$ cat config.mk
export PLATFORM = ihp-sg13g2
export DESIGN_NAME = uart_tx_mmio
export DESIGN_NICKNAME = d
export VERILOG_FILES = /design/src/rtl/uart_tx_mmio.sv
export SDC_FILE = /design/constraint.sdc
export NUM_CORES = 1
export LEC_CHECK = 0
export BUFFER_PORTS_ARGS = -buffer_cell sg13g2_buf_2
export CORE_MARGIN = 24
export CORE_UTILIZATION = 59
export CTS_CLUSTER_SIZE = 6
export DETAILED_ROUTE_END_ITERATION = 12
export GPL_TIMING_DRIVEN = 1
export PLACE_DENSITY = 0.86
export RECOVER_POWER = 50
export SKIP_CTS_REPAIR_TIMING = 1
export SYNTH_ARGS = -nofsm -noshare
export SYNTH_HDL_FRONTEND = slang
export SYNTH_SLANG_ARGS = --single-unit
$ cat constraint.sdc
create_clock -name clk -period 3.3 [get_ports clk]
set_input_delay 0.165 -clock clk [delete_from_list [all_inputs] [get_ports clk]]
set_output_delay 0.165 -clock clk [all_outputs]
set_load 0.05 [all_outputs]
$ cat src/rtl/uart_tx_mmio.sv
// Memory-mapped UART transmitter: 4-entry byte FIFO behind a data/status register
// pair, drained by an 8N1 serializer with a registered tx line.
module uart_tx_mmio #(
  parameter int unsigned CLKS_PER_BIT = 868,
  parameter logic [31:0] TXDATA_ADDR  = 32'h4000_0018,
  parameter logic [31:0] STATUS_ADDR  = 32'h4000_001C
) (
  input  logic        clk,
  input  logic        reset,
  input  logic        MemRead,
  input  logic        MemWrite,
  input  logic [31:0] Address,
  input  logic [31:0] WriteData,
  output logic [31:0] ReadData,
  output logic        tx
);

  typedef enum logic [1:0] {S_IDLE, S_START, S_DATA, S_STOP} state_e;

  localparam logic [15:0] BAUD_MAX = 16'(CLKS_PER_BIT - 1);

  state_e      state_q, state_d;
  logic [15:0] baud_q, baud_d;
  logic [2:0]  bit_idx_q, bit_idx_d;
  logic [7:0]  shreg_q, shreg_d;
  logic        tx_q, tx_d;
  logic [7:0]  mem_q [4];
  logic [7:0]  mem_d [4];
  logic [1:0]  wr_ptr_q, wr_ptr_d;
  logic [1:0]  rd_ptr_q, rd_ptr_d;
  logic [2:0]  count_q, count_d;
  logic        ovf_q, ovf_d;

  logic full, empty, busy;
  logic wr_tx, wr_st, pop, push_ok, drop, baud_end;
  logic [7:0] head;
  logic unused_wdata;

  assign full     = (count_q == 3'd4);
  assign empty    = (count_q == 3'd0);
  assign head     = mem_q[rd_ptr_q];
  assign wr_tx    = MemWrite && (Address == TXDATA_ADDR);
  assign wr_st    = MemWrite && (Address == STATUS_ADDR);
  assign pop      = (state_q == S_IDLE) && !empty;
  // A pop in the same cycle frees the slot, so a push at full still fits.
  assign push_ok  = wr_tx && (!full || pop);
  assign drop     = wr_tx && full && !pop;
  assign baud_end = (baud_q == BAUD_MAX);
  assign tx       = tx_q;
  assign unused_wdata = ^{WriteData[31:8], WriteData[7:4], WriteData[2:0]};

  // State register and all datapath flops.
  always_ff @(posedge clk) begin
    if (reset) begin
      state_q   <= S_IDLE;
      baud_q    <= '0;
      bit_idx_q <= '0;
      shreg_q   <= '0;
      tx_q      <= 1'b1;
      mem_q     <= '{default: '0};
      wr_ptr_q  <= '0;
      rd_ptr_q  <= '0;
      count_q   <= '0;
      ovf_q     <= 1'b0;
    end else begin
      state_q   <= state_d;
      baud_q    <= baud_d;
      bit_idx_q <= bit_idx_d;
      shreg_q   <= shreg_d;
      tx_q      <= tx_d;
      mem_q     <= mem_d;
      wr_ptr_q  <= wr_ptr_d;
      rd_ptr_q  <= rd_ptr_d;
      count_q   <= count_d;
      ovf_q     <= ovf_d;
    end
  end

  // Next-state logic.
  always_comb begin
    state_d = state_q;
    unique case (state_q)
      S_IDLE:  if (!empty)                          state_d = S_START;
      S_START: if (baud_end)                        state_d = S_DATA;
      S_DATA:  if (baud_end && bit_idx_q == 3'd7)   state_d = S_STOP;
      S_STOP:  if (baud_end)                        state_d = S_IDLE;
      default:                                      state_d = S_IDLE;
    endcase
  end

  // Outputs; tx is registered from the current state, so it trails the FSM by one cycle.
  always_comb begin
    tx_d = 1'b1;
    busy = (state_q != S_IDLE);
    unique case (state_q)
      S_START: tx_d = 1'b0;
      S_DATA:  tx_d = shreg_q[0];
      default: tx_d = 1'b1;
    endcase
  end

  // Baud counter, bit index and shift register.
  always_comb begin
    baud_d    = '0;
    bit_idx_d = bit_idx_q;
    shreg_d   = shreg_q;
    if (state_q == S_IDLE) begin
      bit_idx_d = '0;
      if (pop) shreg_d = head;
    end else begin
      baud_d = baud_end ? 16'd0 : baud_q + 16'd1;
      if (state_q == S_DATA && baud_end) begin
        bit_idx_d = bit_idx_q + 3'd1;
        shreg_d   = {1'b0, shreg_q[7:1]};
      end
    end
  end

  // FIFO and sticky overflow.
  always_comb begin
    mem_d    = mem_q;
    wr_ptr_d = wr_ptr_q;
    rd_ptr_d = rd_ptr_q;
    count_d  = count_q + {2'b00, push_ok} - {2'b00, pop};
    ovf_d    = ovf_q;
    if (push_ok) begin
      mem_d[wr_ptr_q] = WriteData[7:0];
      wr_ptr_d        = wr_ptr_q + 2'd1;
    end
    if (pop) rd_ptr_d = rd_ptr_q + 2'd1;
    if (drop)                    ovf_d = 1'b1;
    else if (wr_st && WriteData[3]) ovf_d = 1'b0;
  end

  // Read decode is side-effect free.
  always_comb begin
    ReadData = '0;
    if (MemRead) begin
      if (Address == STATUS_ADDR)
        ReadData = {28'b0, ovf_q, empty, full, busy};
      else if (Address == TXDATA_ADDR)
        ReadData = {24'b0, (empty ? 8'h00 : head)};
    end
  end

endmodule

==> metrics.md, run 1 <==
| Metric | Value |
|---|---|
| Status | complete, but fails checks |
| Failing checks | max-fanout violations |
| Synthesized area | 7030 um^2 |
| Synth Instances | 426 |
| Worst skew pair latency | 0.33 ns |
| Metal4 WL | 674 um |
| Peak VDD IR | 2.03 mV |
| Share of layout cells above drive strength 1 | 12.2% |
| Synth area leaders | dfrbpq_1, nand2_1, nor2_1, mux2_1, a21oi_1 |
| Final setup violation count | 0 |
| Crit-path cells | buf_1 > nor4_1 > nand4_1 > nor4_1 > nand4_1 > mux2_1 > and2_1 |
| Clock-pin slew on the worst setup and hold paths | 0.03 ns |
| P per Cell Area | 219 nW/um^2 |
| GR Overflow Total | 0 |
| Slew @ Worst Pin | 0.801 ns |
| Critical Path RT | 3.51 ns |
| CTS tree | done |
| Rel. slew slack | 68.1% |
| Synthesis-stage register bit count | 70 |
| Tot Pwr | 1.82 mW |
| Yosys warnings | 1 |
| Fmax | 0.497 GHz |
| Vias/cell | 5.62 |
| Crit share post-route | 60.9% |
| Syn-to-layout area delta | 18.5% |
| Vias after detailed routing | 3181 |
| Crit start category | primary input |
| Vias in the first global route | 3247 |
| Final HPWL DP | 10.9 mm |
| Die X | 157 um |
| Slew Viols, Final | 0 |
| Final hold vios | 0 |
| Top FF cell, synth | dfrbpq_1 |
| Crit. End Element | flop |
| Core Box Area | 11500 um^2 |
| Final Cell Area | 8330 um^2 |
| Syn Area/Cell | 16.5 um^2 |
| Period minus WS final | 2.01 ns |
| CTS H-tree lvls | 4 |
| Multi-input gate area | 3120 um^2 |
| PortBufs | 52 |
| Max Cap Violations | 0 |
| DIE HEIGHT | 157 um |
| Yosys top cell by area | dfrbpq_1 |
| LEAKAGE | 232 nW |
| Antenna cells | 0 |
| CTS Buf Count | 17 |
| Routed wl Metal3 | 4.67 mm |
| Metal2 WL | 8.50 mm |
| Post-placement cell area | 7910 um^2 |
| Gr usage total | 8.08% |
| CP Buf/Inv Count | 1 |
| Total Routed Length | 13.9 mm |
| DRC viols | 0 |
| Worst path max stage delay | 0.81 ns |
| Yosys cell types | 33 |
| Starting Density | 61.0% |
| Storage element area | 3430 um^2 |
| Post-synth top cells | dfrbpq_1, nand2_1, nor2_1, buf_1, a21oi_1 |
| IO Pins | 101 |
| Hold Path Class | in -> reg |
| Crit path max-delay family | simple AND/OR/NAND/NOR gates |
| Die area | 24700 um^2 |
| Post-route setup TNS | 0 ns |
| Most common cell in the synthesized netlist | dfrbpq_1 |
| # rows | 28 |
| RSZ-0062 raised after global routing | false |
| Nets | 626 |
| CTS Root Cell | buf_4 |
| Max-fanout violation count | 1 |
| Clock sinks | 70 |
| Tap cells | 0 |
| Slowest-stage cell, CP | nand4_1 |
| Worst setup path class | in -> reg |
| Register area share after synthesis | 48.8% |
| Clk_skew | 0.00440 ns |
| Antenna-violating nets left | 0 |
| First-pass GRT wire length | 22.2 mm |
| Drt wl/cell | 24.5 um |
| Drt first pass iters | 4 |
| Initial drt markers | 204 |
| Largest net degree at the start of global routing | 17 |
| Crit path DAT | 2.22 ns |
| Initial antenna violation count | 0 |
| Clock Tree Buf Depth | 2 |
| Fill count | 564 |
| Largest fanout on the critical path | 8 |
| Yosys top cell area share | 48.8% |
| Final GP Congestion | 0.500 |
==> area by class of cell <==
cell class / instances / share of cell area, %
repair buffers: 69 / 7.08
flip-flops and latches: 70 / 41.2
multi-input cells: 295 / 37.5
clock inverters: 10 / 0.653
clock buffers: 17 / 4.70
tie cells: 94 / 8.19
inverters: 11 / 0.719
==> per-stage QoR <==
step           hold WS (ns)  std cells  setup WS [ns]  utilization [%]
6_report             0.0323        566           1.29             72.2
5_1_grt             0.00949        566           1.15             72.2
4_1_cts              0.0146        566           1.42             72.5
3_5_place_dp          0.291        539           1.24             68.6
3_3_place_gp          0.282        539           1.30             68.6
2_1_floorplan         0.273        518           1.88                -
==> worst register-to-register path, stage by stage, from the launching register on <==
cell	delay [ns]
dfrbpq_1	0.24
or2_1	0.22
nand3_1	0.14
buf_1	0.16
nand4_1	0.67
mux2_1	0.27
and2_1	0.09
==> state kept, by name, indices dropped and copies added (netlist names) <==
name / flops
wr_ptr_q: 2
rd_ptr_q: 2
shreg_q: 8
state_q: 2
tx: 1
ovf_q: 1
baud_q: 16
bit_idx_q: 3
count_q: 3
mem_q: 32
==> layer usage <==
metal	vias up	share of wire (%)	GRT usage [%]
Metal1	1662	-	-
Metal2	1426	61	23.4
Metal3	91	34	9.74
Metal4	2	4.9	0.877
Metal5	-	0.022	0
==> cells in the final DEF, fill, tap and decap left out, drive strengths merged <==
master and instances:
and2 33, a221oi 1, tielo 24, buf 86, and4 4, nand2b 2, nor2 47, nand2 55
inv 21, nor2b 8, nor4 9, tiehi 70, or4 1, xnor2 11, a21o 1, nand3 10
mux4 8, a22oi 5, xor2 9, nand4 15, or2 2, a21oi 34, and3 2, nor3 11
o21ai 8, or3 1, mux2 18, dfrbpq 70
==> worst paths after layout <==
kind,slack (ns),startpoint,cells past startpoint,to
hold reg to reg,0.30,mem_q[18]$_SDFFE_PP0P_,2,mem_q[18]$_SDFFE_PP0P_
hold / removal,0.03,WriteData[7],3,mem_q[7]$_SDFFE_PP0P_
setup / recovery,1.29,Address[17],7,mem_q[15]$_SDFFE_PP0P_
setup reg to reg,1.39,state_q[1]$_SDFFE_PP0P_,6,mem_q[15]$_SDFFE_PP0P_
==> power by group <==
part           internal (mW)  switching (mW)
Clock                  0.374           0.234
Combinational         0.0166          0.0543
Sequential              1.15  0.000000000121
==> kinds of logic (layout without fill, tap and decap cells) <==
kind of cell	count (synthesis)	after routing	share of synthesized area (%)
mux	26	26	8.98
flops	70	70	48.8
buf+inv	59	107	6.27
xor+xnor	20	20	4.13
simple gates	200	200	25.1
compound gates	49	49	6.58
other cells	2	94	0.206
No activity file was read; power rests on OpenSTA's default activity.
==> inputs of run 2 (changes only) <==
--- a/config.mk
+++ b/config.mk
@@ -7,11 +7,11 @@
 export LEC_CHECK = 0
 export BUFFER_PORTS_ARGS = -buffer_cell sg13g2_buf_2
 export CORE_MARGIN = 24
-export CORE_UTILIZATION = 59
+export CORE_UTILIZATION = 55
 export CTS_CLUSTER_SIZE = 6
 export DETAILED_ROUTE_END_ITERATION = 12
 export GPL_TIMING_DRIVEN = 1
-export PLACE_DENSITY = 0.86
+export PLACE_DENSITY = 0.8
 export RECOVER_POWER = 50
 export SKIP_CTS_REPAIR_TIMING = 1
 export SYNTH_ARGS = -nofsm -noshare
==> constraint.sdc (replaced) <==
create_clock -name clk -period 2 [get_ports clk]
set_input_delay 0.1 -clock clk [delete_from_list [all_inputs] [get_ports clk]]
set_output_delay 0.1 -clock clk [all_outputs]
set_load 0.05 [all_outputs]
==> run 2 against run 1 <==
  * The run still ends with max-fanout violations unresolved
  * Routed wire length down 3.9%
  * Register-to-register slack worse by 0.87 ns
  * First-iteration DRC count shrank 6.9%
  * Non-clock buffer count grew 17
  * Worst hold slack improved by 0.026 ns
  * Clock power is 66% higher
==> metrics.md, run 2 (synthesis results as in run 1) <==
| Metric | Value |
|---|---|
| Most used cell, CP | nor2_1 |
| Most frequent cells in the layout | dfrbpq_1, tiehi, nand2_1 |
| Max layer used | Metal4 |
| Total Routed Length | 13.3 mm |
| Slew Viols, Final | 0 |
| Reg-to-Reg Start | baud_q[1]$_SDFF_PP0_ |
| Fill count | 570 |
| Antenna-violating nets left | 0 |
| Vias/cell | 5.46 |
| CTS Buf Count | 17 |
| Final GP Congestion | 0.504 |
| Crit-path cells | nor2_1 > nand2_1 > nand4_1 > nor2_1 > buf_2 |
| P per Cell Area | 354 nW/um^2 |
| Clk_skew | 0.00507 ns |
| Post-route setup TNS | 0 ns |
| First-pass GRT wire length | 21.2 mm |
| PortBufs | 52 |
| Crit share post-route | 82.7% |
| CTS Root Cell | buf_4 |
| Die area | 25900 um^2 |
| Slowest-stage cell, CP | nand4_1 |
| Status | complete, but fails checks |
| Initial antenna violation count | 0 |
| Metal4 WL | 464 um |
| Tap cells | 0 |
| Rel. slew slack | 86.9% |
| IO Pins | 101 |
| Top Registers | mem_q x32, baud_q x16, shreg_q x8 |
| Peak VDD IR | 5.65 mV |
| Starting Density | 56.9% |
| CP Buf/Inv Count | 1 |
| Core Box Area | 12400 um^2 |
| Cells on worst reg2reg path | 8 |
| Clock sinks | 70 |
| Origin of the worst setup path | count_q[1]$_SDFF_PP0_ |
| Vias in the first global route | 3129 |
| Worst skew pair latency | 0.33 ns |
| RSZ-0062 raised after global routing | false |
| Antenna cells | 0 |
| Final hold vios | 0 |
| Final Core Density | 69.2% |
| Worst path depth | 5 |
| Max-fanout violation count | 1 |
| DRC viols | 0 |
| Failing checks | max-fanout violations |
| Slew @ Worst Pin | 0.329 ns |
| DIE HEIGHT | 161 um |
| Syn-to-layout area delta | 21.7% |
| Final HPWL DP | 10.6 mm |
| Gr usage total | 7.27% |
| Crit start category | flop |
| Crit path DAT | 1.55 ns |
| Drt wl/cell | 22.8 um |
| Nets | 643 |
| Worst setup path class | reg -> out |
| Worst path max stage delay | 0.32 ns |
| Largest fanout on the critical path | 8 |
| Clock-pin slew on the worst setup and hold paths | 0.03 ns |
| Initial drt markers | 190 |
| Vias after detailed routing | 3183 |
| Crit. End Element | output port |
| FF-to-FF End | shreg_q[6]$_SDFFE_PP0P_ |
| Reg2Reg Setup Slack | 0.52 ns |
| CP Capture Point | ReadData[6] |
| Share of layout cells above drive strength 1 | 12.2% |
| Largest net degree at the start of global routing | 17 |
| Drt first pass iters | 4 |
| CTS H-tree lvls | 4 |
| Final setup violation count | 0 |
| Max reg flops | 32 |
| Largest reg by FF count | mem_q |
| Die X | 161 um |
| Max Cap Violations | 0 |
| CTS tree | done |
| Critical Path RT | 1.90 ns |
| Crit path max-delay family | simple AND/OR/NAND/NOR gates |
| Hold Path Class | in -> reg |
| Period minus WS final | 1.65 ns |
| Metal2 WL | 8.00 mm |
| Clock Tree Buf Depth | 2 |
| # rows | 29 |
| LEAKAGE | 285 nW |
| GR Overflow Total | 0 |
| Fmax | 0.605 GHz |
| Routed wl Metal3 | 4.85 mm |
run 2: worst register-to-register path, delay by kind of cell, from the launching register on:
family | cells | stage delay [ns]
and+or+nand+nor | 5 | 0.67
buffers and inverters | 2 | 0.33
DFF | 1 | 0.23
AOI/OAI and AO/OA | 1 | 0.13
run 2: worst min path at each step:
| stage | slack, ns | endpoint | from | depth (start not counted) |
|---|---|---|---|---|
| after floorplan | 0.21 | mem_q[0]$_SDFFE_PP0P_ | WriteData[0] | 2 |
| after global placement | 0.27 | shreg_q[7]$_SDFFE_PP0P_ | reset | 2 |
| after detailed placement | 0.27 | shreg_q[7]$_SDFFE_PP0P_ | reset | 2 |
| after CTS | -0.08 | shreg_q[0]$_SDFFE_PP0P_ | reset | 2 |
| after global routing | 0.06 | ovf_q$_SDFFE_PP0P_ | MemWrite | 4 |
| final | 0.06 | ovf_q$_SDFFE_PP0P_ | MemWrite | 4 |
run 2: metal layers:
| metal | vias to the layer above | GRT usage (%) |
|---|---|---|
| Metal5 | - | 0 |
| Metal4 | 0 | 0 |
| Metal3 | 72 | 9.77 |
| Metal2 | 1414 | 20.6 |
| Metal1 | 1697 | - |
run 2: cell type report:
| type | instances | area, um^2 | area share [%] |
|---|---|---|---|
| Sequential cell | 70 | 3430 | 40.1 |
| Multi-Input combinational cell | 295 | 3150 | 36.8 |
| Timing Repair Buffer | 86 | 795 | 9.29 |
| Tie cell | 94 | 682 | 7.97 |
| Clock buffer | 17 | 392 | 4.58 |
| Inverter | 11 | 59.9 | 0.700 |
| Clock inverter | 10 | 54.4 | 0.636 |
run 2: report_power, final:
group	internal [mW]	switching, mW
Combinational	0.0374	0.0906
Clock	0.617	0.391
Sequential	1.89	0.000000000216
Total	2.54	0.482
run 2: metrics by stage:
step / std cells / instance area (um^2) / worst slack (ns) / hold WS (ns) / power, mW
finish: 583 / 8560 / 0.346 / 0.0582 / 3.03
detailed placement: 547 / 7970 / 0.341 / 0.273 / 2.02
CTS: 574 / 8420 / 0.311 / -0.0759 / 3.03
floorplan: 518 / 7700 / 0.707 / 0.210 / 1.99
global route: 583 / 8560 / 0.153 / 0.0557 / 3.13
global placement: 547 / 7970 / 0.382 / 0.267 / 2.02
==> inputs of run 3 (changes only) <==
--- a/config.mk
+++ b/config.mk
@@ -5,13 +5,14 @@
 export SDC_FILE = /design/constraint.sdc
 export NUM_CORES = 1
 export LEC_CHECK = 0
+export ABC_AREA = 1
 export BUFFER_PORTS_ARGS = -buffer_cell sg13g2_buf_2
 export CORE_MARGIN = 24
 export CORE_UTILIZATION = 55
 export CTS_CLUSTER_SIZE = 6
 export DETAILED_ROUTE_END_ITERATION = 12
 export GPL_TIMING_DRIVEN = 1
-export PLACE_DENSITY = 0.8
+export PLACE_DENSITY = 0.81
 export RECOVER_POWER = 50
 export SKIP_CTS_REPAIR_TIMING = 1
 export SYNTH_ARGS = -nofsm -noshare
==> constraint.sdc (replaced) <==
create_clock -name clk -period 1.7 [get_ports clk]
set_input_delay 0.085 -clock clk [delete_from_list [all_inputs] [get_ports clk]]
set_output_delay 0.085 -clock clk [all_outputs]
set_load 0.05 [all_outputs]
==> run 3 against run 2 <==
  * The flow still finishes with violations (max-fanout violations)
  * Global-route usage is 0.55 points lower
  * Critical path depth is 6 higher
  * Via count is 7.9% higher
==> metrics.md, run 3 <==
| Metric | Value |
|---|---|
| Vias in the first global route | 3308 |
| Crit path setup slack, layout | 0.201 ns |
| RSZ-0062 raised after global routing | false |
| Crit. End Element | flop |
| DIE HEIGHT | 160 um |
| Antenna-violating nets left | 0 |
| Max-fanout violation count | 1 |
| Antenna cells | 0 |
| Seq pwr share | 55.1% |
| Simple-Gate Fraction of Synth Area | 21.5% |
| Vias/cell | 5.36 |
| Fmax | 0.667 GHz |
| Synthesized area | 6930 um^2 |
| Clk_skew | 0.00371 ns |
| Worst setup path class | reg -> reg |
| Cells on worst reg2reg path | 11 |
| # rows | 29 |
| XOR/XNOR share of the synthesized area | 0.837% |
| Switching pwr | 1.13 mW |
| IO Pins | 101 |
| Period minus WS final | 1.50 ns |
| Clock-pin slew on the worst setup and hold paths | 0.03 ns |
| Metal4 WL | 337 um |
| Top Registers | mem_q x32, baud_q x16, shreg_q x8 |
| Vias after detailed routing | 3433 |
| Routed wl Metal3 | 5.92 mm |
| Core Box Area | 12300 um^2 |
| Post-place setup slack | 0.145 ns |
| Initial drt markers | 184 |
| Status | complete, but fails checks |
| Largest reg by FF count | mem_q |
| Crit path DAT | 1.69 ns |
| Hold Path Class | in -> reg |
| Syn Area/Cell | 14.7 um^2 |
| Net switching fraction of the power | 24.4% |
| GR Overflow Total | 0 |
| Rel. slew slack | 85.6% |
| Starting Density | 56.5% |
| Clock sinks | 70 |
| Synth area leaders | dfrbpq_1, a21oi_1, o21ai_1, nor2_1, inv_1 |
| Final hold vios | 0 |
| Syn-to-layout area delta | 22.1% |
| Crit share post-route | 88.2% |
| Drt wl/cell | 20.0 um |
| P_int | 3.48 mW |
| CTS tree | done |
| Nets | 701 |
| Slew Viols, Final | 0 |
| Total Routed Length | 12.8 mm |
| CTS Root Cell | buf_4 |
| Synthesis-stage register bit count | 70 |
| Final HPWL DP | 10.2 mm |
| LEAKAGE | 278 nW |
| Post-synth top cells | dfrbpq_1, a21oi_1, o21ai_1, inv_1, nor2_1 |
| Die X | 160 um |
| Mux cell area share after synthesis | 0% |
| Peak VDD IR | 14.8 mV |
| Yosys top cell by area | dfrbpq_1 |
| Tap cells | 0 |
| PortBufs | 52 |
| Share of layout cells above drive strength 1 | 16.5% |
| Most frequent cells in the layout | dfrbpq_1, tiehi, a21oi_1 |
| Register area share after synthesis | 49.5% |
| Max Cap Violations | 0 |
| Hold depth | 3 |
| Slew @ Worst Pin | 0.361 ns |
| Comb pwr share | 19.3% |
| Largest family of logic cells by synthesized area | simple AND/OR/NAND/NOR gates |
| Compound-Gate Fraction of Synth Area | 17.7% |
| Clock power share | 25.6% |
| Max reg flops | 32 |
| Largest net degree at the start of global routing | 17 |
| Gr usage total | 6.72% |
| P per Cell Area | 545 nW/um^2 |
| Die area | 25700 um^2 |
| Drt first pass iters | 4 |
| Fin Hold WS | 0.0236 ns |
| Yosys cell types | 29 |
| Tot Pwr | 4.61 mW |
| Post-route setup TNS | 0 ns |
| Fill count | 612 |
| DRC viols | 0 |
| Failing checks | max-fanout violations |
| Final GP Congestion | 0.583 |
| Crit start category | flop |
| Yosys warnings | 1 |
| Final setup violation count | 0 |
| Initial antenna violation count | 0 |
| Metal2 WL | 6.55 mm |
| First-pass GRT wire length | 20.1 mm |
| Largest fanout on the critical path | 4 |
| Worst skew pair latency | 0.33 ns |
| CTS Buf Count | 17 |
| Synth Instances | 472 |
| CTS H-tree lvls | 4 |
| Critical Path RT | 1.90 ns |
| Most common cell in the synthesized netlist | dfrbpq_1 |
| Top FF cell, synth | dfrbpq_1 |
| Clock Tree Buf Depth | 2 |
| Yosys top cell area share | 49.5% |
[run 3: final timing paths]
kind / endpoint / startpoint / slack (ns)
worst max-delay path: baud_q[13]$_SDFF_PP0_ / baud_q[0]$_SDFF_PP0_ / 0.20
worst min-delay path: mem_q[27]$_SDFFE_PP0P_ / WriteData[3] / 0.02
worst max register to register: baud_q[13]$_SDFF_PP0_ / baud_q[0]$_SDFF_PP0_ / 0.20
worst min register to register: baud_q[0]$_SDFF_PP0_ / baud_q[0]$_SDFF_PP0_ / 0.29
[run 3: critical path, stage by stage (launching register included)]
cell and delay [ns]:
dfrbpq_1 0.20, nand2_2 0.07, nor2b_1 0.11, nand2_1 0.10, nor2_2 0.09, nand2_2 0.08, nor3_2 0.13, nand2_1 0.16
nor4_2 0.17, and2_1 0.15, nor2_1 0.04, nor3_1 0.07
[run 3: metrics by stage]
step	instance area, um^2	util (%)	cells
after floorplan	7600	-	564
after global placement	7900	64.4	605
after detailed placement	7900	64.4	605
after CTS	8340	68.0	632
after global routing	8460	69.0	641
final	8460	69.0	641
[run 3: power groups by stage]
stage | clock, mW | sequential [mW] | combinational (mW)
5_1_grt | 1.27 | 2.55 | 0.998
3_5_place_dp | 0 | 2.56 | 0.860
2_1_floorplan | 0 | 2.55 | 0.646
4_1_cts | 1.20 | 2.54 | 0.869
3_3_place_gp | 0 | 2.55 | 0.825
6_report | 1.18 | 2.54 | 0.890
[run 3: kinds of logic (layout without fill, tap and decap cells)]
group | count (synthesis) | after routing
xor gates and xnor gates | 4 | 4
AOI/OAI and AO/OA | 133 | 133
DFF | 70 | 70
other | 2 | 94
buffers and inverters | 97 | 174
and+or+nand+nor | 166 | 166
[run 3: final cells by class]
cell class,count,area (um^2),area share [%]
Clock inverter,10,54.4,0.643
Sequential cell,70,3430,40.5
Multi-Input combinational cell,303,2760,32.6
Tie cell,94,682,8.06
Clock buffer,17,392,4.63
Inverter,56,314,3.71
Timing Repair Buffer,91,835,9.86
[run 3: per-layer routing]
metal	up-vias	global-route usage (%)	share of wire, %
Metal5	-	0	0.070
Metal2	1534	16.4	51
Metal4	2	0.0350	2.6
Metal1	1824	-	-
Metal3	73	11.0	46
